**config.mk**
```make
export PLATFORM = ihp-sg13g2
export DESIGN_NAME = register_access_arbiter
export DESIGN_NICKNAME = d
export VERILOG_FILES = /design/src/rtl/register_access_pkg.sv /design/src/rtl/request_slot.sv /design/src/rtl/register_access_arbiter.sv
export SDC_FILE = /design/constraint.sdc
export NUM_CORES = 1
export LEC_CHECK = 0
export ABC_AREA = 1
export BUFFER_PORTS_ARGS = -buffer_cell sg13g2_buf_2
export CAP_MARGIN = 30
export CORE_ASPECT_RATIO = 1.2
export CORE_MARGIN = 22
export CORE_UTILIZATION = 52
export DETAILED_ROUTE_END_ITERATION = 8
export PLACE_DENSITY = 0.79
export SLEW_MARGIN = 30
export SYNTH_ARGS = -nofsm -noshare
export SYNTH_HDL_FRONTEND = slang
export SYNTH_HIERARCHICAL = 1
export SYNTH_SLANG_ARGS = --single-unit
```
**constraint.sdc**
```tcl
create_clock -name clk -period 1.45 [get_ports clk]
set_input_delay 0.0725 -clock clk [delete_from_list [all_inputs] [get_ports clk]]
set_output_delay 0.0725 -clock clk [all_outputs]
set_load 0.03 [all_outputs]
```
**src/rtl/register_access_pkg.sv**
```systemverilog
// Shared types for the register access arbiter.
//   req_id_t : which requester owns a slot or a read response
//   op_t     : write or read operation
//   N_REQ    : number of requesters sharing the register-block port
package register_access_pkg;

    typedef enum logic {REQ_A, REQ_B} req_id_t;
    typedef enum logic {OP_WRITE, OP_READ} op_t;

    localparam int N_REQ = 2;

endpackage

```
**src/rtl/request_slot.sv**
```systemverilog
// One-deep holding register for a single requester operation.
// Ports:
//   clk, i_reset       : clock, synchronous active-high reset
//   load               : strobe from the requester
//   load_addr/load_data: payload captured on an accepted load
//   grant              : arbiter is issuing this slot this cycle
//   valid, addr, data  : current slot contents
//   drop               : load rejected because the slot is full and not draining
module request_slot
    import register_access_pkg::*;
#(
    parameter int ADDR_WIDTH = 8,
    parameter int WIDTH      = 32
) (
    input  logic                  clk,
    input  logic                  i_reset,
    input  logic                  load,
    input  logic [ADDR_WIDTH-1:0] load_addr,
    input  logic [WIDTH-1:0]      load_data,
    input  logic                  grant,
    output logic                  valid,
    output logic [ADDR_WIDTH-1:0] addr,
    output logic [WIDTH-1:0]      data,
    output logic                  drop
);

    // A slot being granted this cycle frees up in time to take a new strobe.
    logic accept;
    assign accept = load && (!valid || grant);
    assign drop   = load && valid && !grant;

    always_ff @(posedge clk) begin
        if (i_reset) begin
            valid <= 1'b0;
        end else if (accept) begin
            valid <= 1'b1;
        end else if (grant) begin
            valid <= 1'b0;
        end
    end

    // NOTE: payload registers are not reset; valid alone qualifies them.
    always_ff @(posedge clk) begin
        if (accept) begin
            addr <= load_addr;
            data <= load_data;
        end
    end

endmodule

```
**src/rtl/register_access_arbiter.sv**
```systemverilog
// Shares the single write/read port of the register block between requester A
// (UART command parser) and requester B (second on-chip master).
// Ports:
//   clk, i_reset                      : clock, synchronous active-high reset
//   i_X_w_en/_w_addr/_w_value         : write strobe from requester X (a/b)
//   i_X_r_en/_r_addr                  : read strobe from requester X
//   o_X_r_value/_r_valid              : read response routed back to requester X
//   o_m_w_en/_w_addr/_w_value         : write issued to the register block
//   o_m_r_en/_r_addr                  : read issued to the register block
//   i_m_r_value/_r_valid              : register block response, one cycle after o_m_r_en
//   o_overflow                        : sticky drop flags, bit 0 = A, bit 1 = B
//   i_clear_overflow                  : clears o_overflow (a same-cycle drop wins)
module register_access_arbiter
    import register_access_pkg::*;
#(
    parameter int WIDTH      = 32,
    parameter int ADDR_WIDTH = 8
) (
    input  logic                  clk,
    input  logic                  i_reset,

    input  logic                  i_a_w_en,
    input  logic [ADDR_WIDTH-1:0] i_a_w_addr,
    input  logic [WIDTH-1:0]      i_a_w_value,
    input  logic                  i_a_r_en,
    input  logic [ADDR_WIDTH-1:0] i_a_r_addr,
    output logic [WIDTH-1:0]      o_a_r_value,
    output logic                  o_a_r_valid,

    input  logic                  i_b_w_en,
    input  logic [ADDR_WIDTH-1:0] i_b_w_addr,
    input  logic [WIDTH-1:0]      i_b_w_value,
    input  logic                  i_b_r_en,
    input  logic [ADDR_WIDTH-1:0] i_b_r_addr,
    output logic [WIDTH-1:0]      o_b_r_value,
    output logic                  o_b_r_valid,

    output logic                  o_m_w_en,
    output logic [ADDR_WIDTH-1:0] o_m_w_addr,
    output logic [WIDTH-1:0]      o_m_w_value,
    output logic                  o_m_r_en,
    output logic [ADDR_WIDTH-1:0] o_m_r_addr,
    input  logic [WIDTH-1:0]      i_m_r_value,
    input  logic                  i_m_r_valid,

    output logic [N_REQ-1:0]      o_overflow,
    input  logic                  i_clear_overflow
);

    // Slot index is {requester, op}: 0 = A write, 1 = A read, 2 = B write, 3 = B read.
    logic [3:0]            slot_load;
    logic [3:0]            slot_grant;
    logic [3:0]            slot_valid;
    logic [3:0]            slot_drop;
    logic [ADDR_WIDTH-1:0] slot_load_addr [4];
    logic [WIDTH-1:0]      slot_load_data [4];
    logic [ADDR_WIDTH-1:0] slot_addr      [4];
    logic [WIDTH-1:0]      slot_data      [4];

    assign slot_load         = {i_b_r_en, i_b_w_en, i_a_r_en, i_a_w_en};
    assign slot_load_addr[0] = i_a_w_addr;
    assign slot_load_addr[1] = i_a_r_addr;
    assign slot_load_addr[2] = i_b_w_addr;
    assign slot_load_addr[3] = i_b_r_addr;
    assign slot_load_data[0] = i_a_w_value;
    assign slot_load_data[1] = '0;
    assign slot_load_data[2] = i_b_w_value;
    assign slot_load_data[3] = '0;

    for (genvar i = 0; i < 4; i++) begin : g_slot
        request_slot #(
            .ADDR_WIDTH (ADDR_WIDTH),
            .WIDTH      (WIDTH)
        ) u_slot (
            .clk       (clk),
            .i_reset   (i_reset),
            .load      (slot_load[i]),
            .load_addr (slot_load_addr[i]),
            .load_data (slot_load_data[i]),
            .grant     (slot_grant[i]),
            .valid     (slot_valid[i]),
            .addr      (slot_addr[i]),
            .data      (slot_data[i]),
            .drop      (slot_drop[i])
        );
    end

    req_id_t          rr_ptr;
    logic             owner_valid;
    req_id_t          owner_id;
    logic [N_REQ-1:0] overflow_q;

    logic    pend_a, pend_b;
    logic    any_grant;
    req_id_t win;
    op_t     win_op;
    logic [1:0] sel;

    assign pend_a = slot_valid[0] | slot_valid[1];
    assign pend_b = slot_valid[2] | slot_valid[3];

    // NOTE: every always_comb output gets a default first so no latch is inferred.
    always_comb begin
        any_grant   = 1'b0;
        win         = rr_ptr;
        slot_grant  = '0;
        o_m_w_en    = 1'b0;
        o_m_w_addr  = '0;
        o_m_w_value = '0;
        o_m_r_en    = 1'b0;
        o_m_r_addr  = '0;

        // Nothing is issued while reset is held, even if slots still look full.
        if (!i_reset) begin
            if (pend_a && pend_b) begin
                any_grant = 1'b1;
                win       = rr_ptr;
            end else if (pend_a) begin
                any_grant = 1'b1;
                win       = REQ_A;
            end else if (pend_b) begin
                any_grant = 1'b1;
                win       = REQ_B;
            end
        end

        // Write before read keeps a same-cycle write+read coherent.
        win_op = slot_valid[{win, OP_WRITE}] ? OP_WRITE : OP_READ;
        sel    = {win, win_op};

        if (any_grant) begin
            slot_grant[sel] = 1'b1;
            if (win_op == OP_WRITE) begin
                o_m_w_en    = 1'b1;
                o_m_w_addr  = slot_addr[sel];
                o_m_w_value = slot_data[sel];
            end else begin
                o_m_r_en    = 1'b1;
                o_m_r_addr  = slot_addr[sel];
            end
        end
    end

    always_ff @(posedge clk) begin
        if (i_reset) begin
            rr_ptr      <= REQ_A;
            owner_valid <= 1'b0;
            owner_id    <= REQ_A;
            overflow_q  <= '0;
        end else begin
            if (any_grant) begin
                rr_ptr   <= (win == REQ_A) ? REQ_B : REQ_A;
                owner_id <= win;
            end
            // The register block answers exactly one cycle later, so ownership
            // only needs to live for one cycle.
            owner_valid <= any_grant && (win_op == OP_READ);
            overflow_q  <= (overflow_q & ~{N_REQ{i_clear_overflow}})
                         | {slot_drop[2] | slot_drop[3], slot_drop[0] | slot_drop[1]};
        end
    end

    assign o_a_r_valid = !i_reset && i_m_r_valid && owner_valid && (owner_id == REQ_A);
    assign o_b_r_valid = !i_reset && i_m_r_valid && owner_valid && (owner_id == REQ_B);
    assign o_a_r_value = o_a_r_valid ? i_m_r_value : '0;
    assign o_b_r_value = o_b_r_valid ? i_m_r_value : '0;
    assign o_overflow  = i_reset ? '0 : overflow_q;

endmodule

```
==> summary.md, run 1 <==
| Metric | Value |
|---|---|
| Status | finished with violations |
| Failing checks | fanout limit, setup timing |
| Wire length per cell | 33.1 um |
| Number of synthesized register bits | 169 |
| Layout Skew | approximately 0.023 ns |
| Critical Path Max Stage Delay | 0.21 ns |
| Power per cell area | 546 nW/um2 |
| Critical Path AT | 1.81 ns |
| Detailed Place HPWL | approximately 37 mm |
| Via count | roughly 13000 |
| Starting density of the core | 53.1% |
| Distinct cells, synth | 21 |
| Post-Syn Area | 18800 um2 |
| Delay-heaviest family, CP | simple AND/OR/NAND/NOR gates |
| Max-fanout violation count | 1 |
| Static Leakage | 717 nW |
| Post-synthesis compound-gate area fraction | 5.84% |
| Dpl ws | -0.0918 ns |
| Mux cell area share after synthesis | 0% |
| Total wire length | 68.4 mm |
| Worst Path Required | 1.38 ns |
| # clock sinks | 169 |
| Total die area | 54900 um2 |
| Num tapcells | 0 |
| Max clock buf depth | 3 |
| Initial DRC count | 1276 |
| Vias per Instance | 6.09 |
| Final min period | around 1.9 ns |
| Critical Path Fanout Max | 6 |
| Die Y | 252 um |
| Clock latency at the later pin of the worst-skew pair | roughly 0.39 ns |
| Synth warnings | 7 |
| Fillers | 1005 |
| Final-report hold violation count | 0 |
| Hold WC Path Type | primary input to register |
| Area Growth Syn to Fin | 60.4% |
| I/O Pins | between 200 and 300 |
| Seq/Total Area, Yosys | 44.1% |
| Footprint of the multi-input gates | 9070 um2 |
| Worst setup EP type | output pin |
| Router iterations before antenna repair | 5 |
| Slew Limit Fails | 0 |
| Final setup viols | 193 |
| Wire length of the first global-routing pass | 81.6 mm |
| Antenna violations before repair | 0 |
| Post-synthesis simple-gate area fraction | ~39% |
| RSZ-0062 raised after global routing | yes |
| Post-Layout Inst Area | ~30000 um2 |
| Row count | 54 |
| CTS tree | built |
| H-tree levels | 5 |
| Worst-path clk slew | 0.03 ns |
| Fraction of final layout cells sized beyond drive strength 1 | 44.3% |
| Largest net degree at the start of global routing | 17 |
| Worst-margin pin slew | about 0.25 ns |
| Main combinational cell family by area after synthesis | simple AND/OR/NAND/NOR gates |
| Kind of critical path | register to output pin |
| Fin crit share | 130% |
| Worst path slowest cell | dfrbpq_2 |
| Mapped Cells | 1281 |
| Peak VDD IR | 9430 uV |
| Root Driver | buf_8 |
| Port Buffer Count | 253 |
| Die X | approximately 220 um |
| DRT antenna net count | 0 |
| Dpl cell area | 22900 um2 |
| Number of inserted diodes | 0 |
| Num CTS Buffers | 49 |
| FF+latch area | 8290 um2 |
| Fmax | approximately 530 MHz |
| Vias in the first global route | 10900 |
| GRT Total Usage | 13.1% |
| Startpoint types | register |
| Crit-path cells | nor2_2 > o21ai_1 > nand3_1 > buf_2 > nand2_2 > nand2_2 > buf_8 > inv_8 > buf_16 > nor2b_2 > buf_8 |
| Core area | 35400 um2 |
| DRC Markers | 0 |
| Max cap viols | 0 |
| GPL Wtd Cong | 0.637 |
| Congestion Overflow GR | 0 |
| Post-synthesis xor/xnor area fraction | 0% |
| Syn_area_per_cell | 14.7 um2 |
| Buf+Inv Stages, Crit Path | 5 |
| Slew HR | 89.9% |
| Final #Nets | 2195 |
| Setup WS post-layout | -0.432 ns |
[per-stage QoR]
step	hold slack [ns]	TNS (ns)	std cells	power (mW)	util, %
after floorplan	0.125	-9.04	1508	9.10	-
after CTS	0.0140	-12.17	2022	15.4	78.7
after global placement	0.256	-0.0197	1826	9.74	64.7
after global routing	0.0581	-58.70	2067	16.9	85.2
final	0.0997	-43.78	2067	16.5	85.2
after detailed placement	0.258	-2.45	1826	9.82	64.7
[worst reg2reg max path: cells and delay by family, from the launching register on]
| kind | cells | stage delay (ns) |
|---|---|---|
| DFF | 1 | 0.21 |
| and+or+nand+nor | 11 | 0.92 |
| buffers and inverters | 7 | 0.59 |
[logic make-up after synthesis]
| group | after synthesis |
|---|---|
| AOI/OAI and AO/OA | 121 |
| buffers and inverters | 215 |
| other | 6 |
| and+or+nand+nor | 770 |
| DFF | 169 |
[synth_stat cells]
master	number	area, um2
nor2b_1	18	163
nand3b_1	32	406
nand2_2	332	3610
nor2_1	79	573
nor3_1	1	9.07
tielo	1	7.26
buf_8	27	637
dfrbpq_1	169	8280
nand2b_1	33	299
nand3_1	193	1750
inv_1	108	588
buf_4	11	160
nor2_2	3	32.7
inv_4	2	21.8
inv_2	5	36.3
nand2_1	79	573
a21oi_1	87	789
buf_1	31	225
o21ai_1	34	308
buf_2	31	281
tiehi	5	36.3
[report_power, final]
group / switching, mW / internal (mW)
logic: 2.03 / 1.91
clock network: 1.75 / 3.31
registers: 0.375 / 7.09
[per-layer routing]
layer   GRT usage (%)  wire (um)  vias to the layer above
Metal5              0        134                        -
Metal1              -          -                     5524
Metal3           17.8      25000                     1010
Metal4           1.86       8560                       19
Metal2           34.8      34700                     6025
[flip-flops by register name, indices dropped and copies added (netlist names)]
| register | count |
|---|---|
| g_slot.u_slot/valid | 4 |
| rr_ptr | 1 |
| overflow_q | 2 |
| g_slot.u_slot/data | 128 |
| g_slot.u_slot/addr | 32 |
| owner_valid | 1 |
| owner_id | 1 |
[placed cells by master, fill, tap and decap left out, drive strengths merged]
master,synthesis,routed
tiehi,5,169
nand2b,33,33
inv,115,124
dlygate4sd3,0,100
buf,100,550
o21ai,34,34
nor2b,18,18
nand3,193,193
nand3b,32,32
nand2,411,411
nor2,82,82
nor3,1,1
tielo,1,64
a21oi,87,87
dfrbpq,169,169
[area by class of cell]
type / instances / share of cell area (%)
Clock inverter: 9 / 0.163
Inverter: 115 / 2.22
Sequential cell: 169 / 27.5
Timing Repair Buffer: 600 / 29.4
Clock buffer: 50 / 5.01
Tie cell: 233 / 5.61
Multi-Input combinational cell: 891 / 30.1
[worst paths after layout]
check	start	to	slack, ns	cells after the start
setup / recovery	g_slot[0].u_slot/valid$_SDFFE_PP0P_	o_m_w_addr[5]	-0.43	11
hold / removal	i_reset	g_slot[1].u_slot/valid$_SDFFE_PP0P_	0.1	3
setup reg to reg	g_slot[3].u_slot/valid$_SDFFE_PP0P_	g_slot[1].u_slot/data[29]$_DFFE_PP_	-0.38	18
hold reg to reg	g_slot[1].u_slot/data[25]$_DFFE_PP_	g_slot[1].u_slot/data[25]$_DFFE_PP_	0.29	2
[what timing repair did]
action	CTS	global route
hold endpoints to repair	99	0
setup endpoints to repair	154	225
hold buffers	100	0
cloned	0	0
pin swaps	21	69
gates resized for setup	229	263
setup buffers	38	52
Note: power is estimated with default switching activity, not from simulation.
==> run 2, diff against run 1 <==
--- a/config.mk
+++ b/config.mk
@@ -12,7 +12,7 @@
 export CORE_MARGIN = 22
 export CORE_UTILIZATION = 52
 export DETAILED_ROUTE_END_ITERATION = 8
-export PLACE_DENSITY = 0.79
+export PLACE_DENSITY = 0.77
 export SLEW_MARGIN = 30
 export SYNTH_ARGS = -nofsm -noshare
 export SYNTH_HDL_FRONTEND = slang
==> run 2 against run 1 <==
  * The flow still finishes with violations (fanout limit, setup timing)
  * Largest power group unchanged
  * Final cell count down 1.7%
  * Clock skew shrank 0.0080 ns
  * Clock-buffer cell count did not move
  * Critical endpoint is now o_m_w_value[4]
  * Sequential power is 0.7% lower
  * Wire length down 19%
  * Register-to-register slack improved by 0.06 ns
  * Die area did not move
  * Flip-flop and latch count is the same
  * Fmax is 1.3% higher
  * Critical path depth decreased by 1
  * Design area shrank 4.7%
  * Worst hold slack worse by 0.053 ns
==> summary.md, run 2 (synthesized netlist as in run 1, its figures left out) <==
| Metric | Value |
|---|---|
| Startpoint types | register |
| Row count | 54 |
| Final min period | 1.86 ns |
| Num CTS Buffers | 49 |
| Root Driver | buf_8 |
| Peak VDD IR | between 60000 and 70000 uV |
| Wire length of the first global-routing pass | 75.9 mm |
| Wire length per cell | ~27 um |
| I/O Pins | ~250 |
| Hold WC Path Type | primary input to register |
| Setup WS post-layout | -0.407 ns |
| Fraction of final layout cells sized beyond drive strength 1 | between 40% and 50% |
| Max-fanout violation count | 1 |
| Status | finished with violations |
| Final #Nets | 2159 |
| Power per cell area | 549 nW/um2 |
| Port Buffer Count | roughly 250 |
| DRC Markers | 0 |
| Num tapcells | 0 |
| Commonest non-fill, non-tap cell in the layout | nand2_2 |
| Area Growth Syn to Fin | 52.9% |
| Worst-margin pin slew | 0.218 ns |
| Critical Path Max Stage Delay | 0.20 ns |
| Worst setup EP type | output pin |
| Number of inserted diodes | 0 |
| Max cap viols | 0 |
| Fin crit share | 128% |
| H-tree levels | 5 |
| Die Y | between 200 and 300 um |
| Static Leakage | 741 nW |
| Via count | 11100 |
| CTS tree | built |
| Die X | 218 um |
| Congestion Overflow GR | 0 |
| Post-Layout Inst Area | 28700 um2 |
| # clock sinks | 169 |
| Delay-heaviest family, CP | buffers and inverters |
| Clock latency at the later pin of the worst-skew pair | 0.38 ns |
| Max clock buf depth | 3 |
| Dpl ws | -0.0647 ns |
| Crit-path cells | nor2_2 > o21ai_1 > nand3_1 > buf_2 > buf_1 > buf_2 > nand3_1 > nand2_2 > a21oi_1 > buf_4 |
| DRT antenna net count | 0 |
| Total die area | 54900 um2 |
| Core area | 35400 um2 |
| Core Util, Final | 81.2% |
| Kind of critical path | register to output pin |
| Buf+Inv Stages, Crit Path | 4 |
| Largest net degree at the start of global routing | 17 |
| Top reg by flops | g_slot.u_slot/data |
| Detailed Place HPWL | approximately 36 mm |
| Slew Limit Fails | 0 |
| Dpl cell area | 22900 um2 |
| Worst Path Required | 1.38 ns |
| Vias per Instance | about 5.5 |
| Layout Skew | 0.0154 ns |
| Setup TNS | -47.69 ns |
| Slew HR | 91.3% |
| Max reg flops | roughly 130 |
| Worst path slowest cell | dfrbpq_2 |
| Router iterations before antenna repair | 5 |
| Fmax | approximately 540 MHz |
| Total wire length | 55.1 mm |
| Worst-path clk slew | approximately 0.030 ns |
| Critical Path AT | around 1.8 ns |
| Most frequent cells in the layout | nand2_2, buf_2, nand3_1 |
| GRT Total Usage | 12.0% |
| Top Registers | g_slot.u_slot/data (128), g_slot.u_slot/addr (32), g_slot.u_slot/valid (4) |
| Critical Path Fanout Max | 4 |
| Starting density of the core | 53.1% |
| Vias in the first global route | 10400 |
| Failing checks | fanout limit, setup timing |
| RSZ-0062 raised after global routing | yes |
| Final setup viols | 207 |
| Initial DRC count | 1012 |
| Antenna violations before repair | 0 |
| Final-report hold violation count | 0 |
| GPL Wtd Cong | 0.645 |
run 2: changes by cell type in the layout (fill, tap and decap cells not counted), sizes merged:
cell / delta
dlygate4sd3: +1
buf: -37
run 2: final timing paths:
path	start	endpoint	slack, ns	cells past startpoint
min reg2reg	g_slot[2].u_slot/data[6]$_DFFE_PP_	g_slot[2].u_slot/data[6]$_DFFE_PP_	0.28	2
max	g_slot[1].u_slot/valid$_SDFFE_PP0P_	o_m_w_value[4]	-0.41	10
min	i_reset	g_slot[1].u_slot/valid$_SDFFE_PP0P_	0.05	3
max reg2reg	g_slot[1].u_slot/valid$_SDFFE_PP0P_	g_slot[3].u_slot/addr[1]$_DFFE_PP_	-0.32	18
run 2: repair_timing:
action,in CTS,in global routing
pin swaps,15,23
endpoints found under the setup margin,66,263
hold buffers,101,0
endpoints found under the hold margin,100,0
setup buffers,15,43
gates resized for setup,204,132
run 2: layout make-up:
cell class                      instances  area (um2)
Inverter                              115         666
Fill cell                            1252        6640
Clock inverter                          9        49.0
Timing Repair Buffer                  564        7590
Clock buffer                           50        1510
Sequential cell                       169        8280
Tie cell                              233        1690
Multi-Input combinational cell        891        8940
run 2: power by group:
part / total (mW) / switching [mW] / internal [mW]
logic: 3.42 / 1.77 / 1.65
registers: 7.42 / 0.325 / 7.09
clock network: 4.92 / 1.62 / 3.30
run 2: worst reg2reg max path: stages, from the launching register on:
cell and delay (ns):
dfrbpq_2 0.20, nor2_2 0.05, o21ai_1 0.19, nand2_2 0.13, nand2_2 0.08, nand2_2 0.09, buf_1 0.10, nor2_2 0.10
buf_1 0.10, inv_2 0.04, nor2_2 0.05, inv_2 0.03, nand2_2 0.05, nand2_2 0.08, buf_4 0.09, buf_8 0.08
buf_16 0.08, nand2_2 0.03, nand2_2 0.07
run 2: through the flow:
| step | hold slack, ns | power [mW] | std cells |
|---|---|---|---|
| after floorplan | 0.125 | 9.10 | 1508 |
| after global placement | 0.256 | 9.76 | 1816 |
| after detailed placement | 0.258 | 9.83 | 1816 |
| after CTS | 0.00810 | 15.2 | 1991 |
| after global routing | 0.0242 | 16.3 | 2031 |
| final | 0.0464 | 15.8 | 2031 |
run 2: layer usage:
layer   global-route usage [%]  share of wire [%]  vias to the layer above  wire length (um)
Metal4                   0.367                6.8                       15              3760
Metal2                    33.0                 55                     5162             30400
Metal3                    16.7                 38                      516             20800
Metal1                       -                  -                     5448                 -
Metal5                       0               0.17                        -                93
==> run 3, diff against run 2 <==
--- a/config.mk
+++ b/config.mk
@@ -10,11 +10,10 @@
 export CAP_MARGIN = 30
 export CORE_ASPECT_RATIO = 1.2
 export CORE_MARGIN = 22
-export CORE_UTILIZATION = 52
+export CORE_UTILIZATION = 45
 export DETAILED_ROUTE_END_ITERATION = 8
-export PLACE_DENSITY = 0.77
+export PLACE_DENSITY = 0.76
 export SLEW_MARGIN = 30
 export SYNTH_ARGS = -nofsm -noshare
 export SYNTH_HDL_FRONTEND = slang
-export SYNTH_HIERARCHICAL = 1
 export SYNTH_SLANG_ARGS = --single-unit
==> run 3 against run 2 <==
  * The run still ends with fanout limit, setup timing unresolved
  * Sequential share of layout area rose by 1.3 points
  * Power shrank 45%
  * First-iteration DRC count decreased by 56%
  * Die area is 30% lower
  * Flip-flop and latch count down 64
  * Worst hold slack improved by 0.025 ns
  * Clock power is 49% lower
  * Synthesized cell count is 43% lower
  * Final cell count down 37%
  * Utilization shrank 4.8 points
  * Combinational power is 54% lower
  * Largest cell class is now buffers
  * Largest power group unchanged
==> summary.md, run 3 <==
| Metric | Value |
|---|---|
| Flop pwr share | 52.5% |
| Slew Limit Fails | 0 |
| Worst setup EP type | output pin |
| Post-Syn Area | 10300 um2 |
| Worst-path clk slew | ~0.030 ns |
| Clock latency at the later pin of the worst-skew pair | 0.30 ns |
| Worst-margin pin slew | 0.195 ns |
| Post-synthesis compound-gate area fraction | approximately 14% |
| Post-Layout Inst Area | 17100 um2 |
| Top Registers | g_slot.u_slot.data (64), g_slot.u_slot.addr (32), g_slot.u_slot.valid (4) |
| Static Leakage | 513 nW |
| Count leader, synth | inv_1 |
| Num CTS Buffers | 17 |
| Largest area contributor in the netlist | dfrbpq_1 |
| Top reg by flops | g_slot.u_slot.data |
| Hold WC Path Type | primary input to register |
| Die X | 182 um |
| Kind of critical path | register to output pin |
| GPL Wtd Cong | 0.644 |
| GRT Total Usage | 11.0% |
| Int Power | 6.79 mW |
| Clock Power Share | 29.3% |
| Startpoint types | register |
| Worst R2R Start | g_slot[0].u_slot.valid$_SDFFE_PP0P_ |
| Syn_area_per_cell | 14.2 um2 |
| Fin crit share | 115% |
| Max clock buf depth | 2 |
| Max reg flops | 64 |
| Largest net degree at the start of global routing | 17 |
| Final #Nets | 1403 |
| Critical Path Fanout Max | 8 |
| Detailed Place HPWL | 22.5 mm |
| Worst reg2reg setup slack | -0.20 ns |
| Fillers | 901 |
| Root Driver | buf_8 |
| Dpl cell area | ~13000 um2 |
| # clock sinks | 105 |
| Synth top area cells | dfrbpq_1, o21ai_1, nand2_1 |
| Starting density of the core | 45.9% |
| Wire length of the first global-routing pass | about 46 mm |
| Router iterations before antenna repair | 4 |
| Primary FF master, synth | dfrbpq_1 |
| Mux cell area share after synthesis | 0% |
| Worst R2R End | g_slot[3].u_slot.addr[0]$_DFFE_PP_ |
| Num tapcells | 0 |
| Power per cell area | around 500 nW/um2 |
| Synth top area share | 50.0% |
| Post-synthesis xor/xnor area fraction | 0% |
| Vias per Instance | 5.21 |
| Status | finished with violations |
| Commonest non-fill, non-tap cell in the layout | buf_2 |
| I/O Pins | 254 |
| Via count | 6622 |
| Post-synthesis simple-gate area fraction | 22.4% |
| Layout Skew | just over 0.006 ns |
| Core area | 22400 um2 |
| Fraction of final layout cells sized beyond drive strength 1 | between 30% and 40% |
| Final min period | 1.66 ns |
| Hold Path Origin | i_clear_overflow |
| Most frequent cells in the layout | buf_2, inv_1, o21ai_1 |
| Final-report hold violation count | 0 |
| WHS Endpoint | overflow_q[0]$_SDFF_PP0_ |
| Core Util, Final | 76.4% |
| Row count | 43 |
| Initial DRC count | 447 |
| Vias in the first global route | about 6300 |
| Critical Path AT | 1.59 ns |
| Number of synthesized register bits | around 110 |
| NetSw | between 1.5 and 2 mW |
| Total die area | approximately 38000 um2 |
| Area Growth Syn to Fin | 66.4% |
| Number of inserted diodes | 0 |
| Total chip power | 8.59 mW |
| R2R depth | 18 |
| Sw Share | 21.0% |
| Main combinational cell family by area after synthesis | simple AND/OR/NAND/NOR gates |
| Antenna violations before repair | 0 |
| H-tree levels | 4 |
| Synth warnings | 1 |
| Distinct cells, synth | 23 |
| Max cap viols | 0 |
| Mapped Cells | 724 |
| Failing checks | fanout limit, setup timing |
| Seq/Total Area, Yosys | 50.0% |
| Total wire length | 33.0 mm |
| Port Buffer Count | roughly 250 |
| Wire length per cell | 25.9 um |
| Congestion Overflow GR | 0 |
| Hold depth | 4 |
| Die Y | around 210 um |
| Commonest cells in the synthesized netlist | inv_1, o21ai_1, nand2_1, dfrbpq_1, nor2_1 |
| Final setup viols | 62 |
| Setup WS post-layout | -0.210 ns |
| Fmax | ~600 MHz |
| WHS | just over 0.07 ns |
| Peak VDD IR | 5080 uV |
| RSZ-0062 raised after global routing | yes |
| DRC Markers | 0 |
| Logic pwr share | 18.2% |
| CTS tree | built |
| Max-fanout violation count | 1 |
| Slew HR | 92.2% |
| Worst Path Required | 1.38 ns |
| DRT antenna net count | 0 |
run 3: changes by cell type in the layout (fill, tap and decap cells not counted), sizes merged, moves of 32 or more:
cell and change:
o21ai +96, buf -133, tiehi -64, dfrbpq -64, a21oi -60, nand3b -32, nand2b -33, nand3 -173
nand2 -245, tielo -64
run 3: how the worst max path moves through the flow:
stage	start	end	slack, ns	depth (start not counted)
2_1_floorplan	g_slot[2].u_slot.valid$_SDFFE_PP0P_	o_m_w_addr[0]	0.15	12
3_3_place_gp	g_slot[0].u_slot.valid$_SDFFE_PP0P_	g_slot[0].u_slot.data[10]$_DFFE_PP_	0.08	11
3_5_place_dp	g_slot[3].u_slot.valid$_SDFFE_PP0P_	g_slot[0].u_slot.data[6]$_DFFE_PP_	0.04	12
4_1_cts	g_slot[0].u_slot.valid$_SDFFE_PP0P_	o_m_w_addr[6]	-0.13	9
5_1_grt	g_slot[0].u_slot.valid$_SDFFE_PP0P_	o_m_w_addr[2]	-0.32	11
6_report	g_slot[0].u_slot.valid$_SDFFE_PP0P_	o_m_w_addr[6]	-0.21	11
run 3: repair_timing:
item | CTS | global route
hold buffers | 101 | 0
setup endpoints to repair | 49 | 163
setup buffers | 29 | 20
pin swaps | 16 | 18
hold endpoints to repair | 99 | 0
resized for setup | 54 | 89
run 3: layout make-up:
cell class              instances  area (um2)  share of cell area [%]
multi-input cells             442        3920                    22.9
clock buffers                  17         749                    4.38
tie cells                     105         762                    4.45
inverters                     132         728                    4.25
flip-flops and latches        105        5150                    30.1
clock inverters                 7        38.1                   0.223
repair buffers                464        5770                    33.7
run 3: cells by family after synthesis:
family,after synthesis
buffers and inverters,176
DFF,105
AOI/OAI and AO/OA,158
other,1
and+or+nand+nor,284
run 3: through the flow:
step | worst slack, ns | std cells | setup TNS, ns
global route | -0.320 | 1272 | -18.07
detailed placement | 0.0439 | 1107 | 0
global placement | 0.0751 | 1107 | 0
finish | -0.210 | 1272 | -8.17
floorplan | 0.151 | 828 | 0
CTS | -0.134 | 1260 | -3.04
run 3: metal layers:
metal	routed length [um]	vias up	GRT usage, %
Metal2	17300	3013	29.0
Metal4	2210	0	0.901
Metal1	-	3296	-
Metal5	0	-	0
Metal3	13500	313	15.7
run 3: worst max-delay path, stage by stage (launching register included):
cell      delay [ns]
dfrbpq_2        0.21
nor2_2          0.09
o21ai_1         0.10
buf_2           0.10
nand2_2         0.04
nand2_2         0.07
and2_2          0.13
buf_8           0.10
o21ai_1         0.16
nand2_2         0.09
nor2_1          0.07
buf_2           0.13
run 3: power by group through the flow:
stage | clock network (mW) | logic (mW) | registers, mW
after floorplan | 0 | 0.736 | 4.48
after global placement | 0 | 1.10 | 4.51
after detailed placement | 0 | 1.12 | 4.52
after CTS | 2.54 | 1.38 | 4.49
after global routing | 2.67 | 1.69 | 4.53
final | 2.52 | 1.56 | 4.51
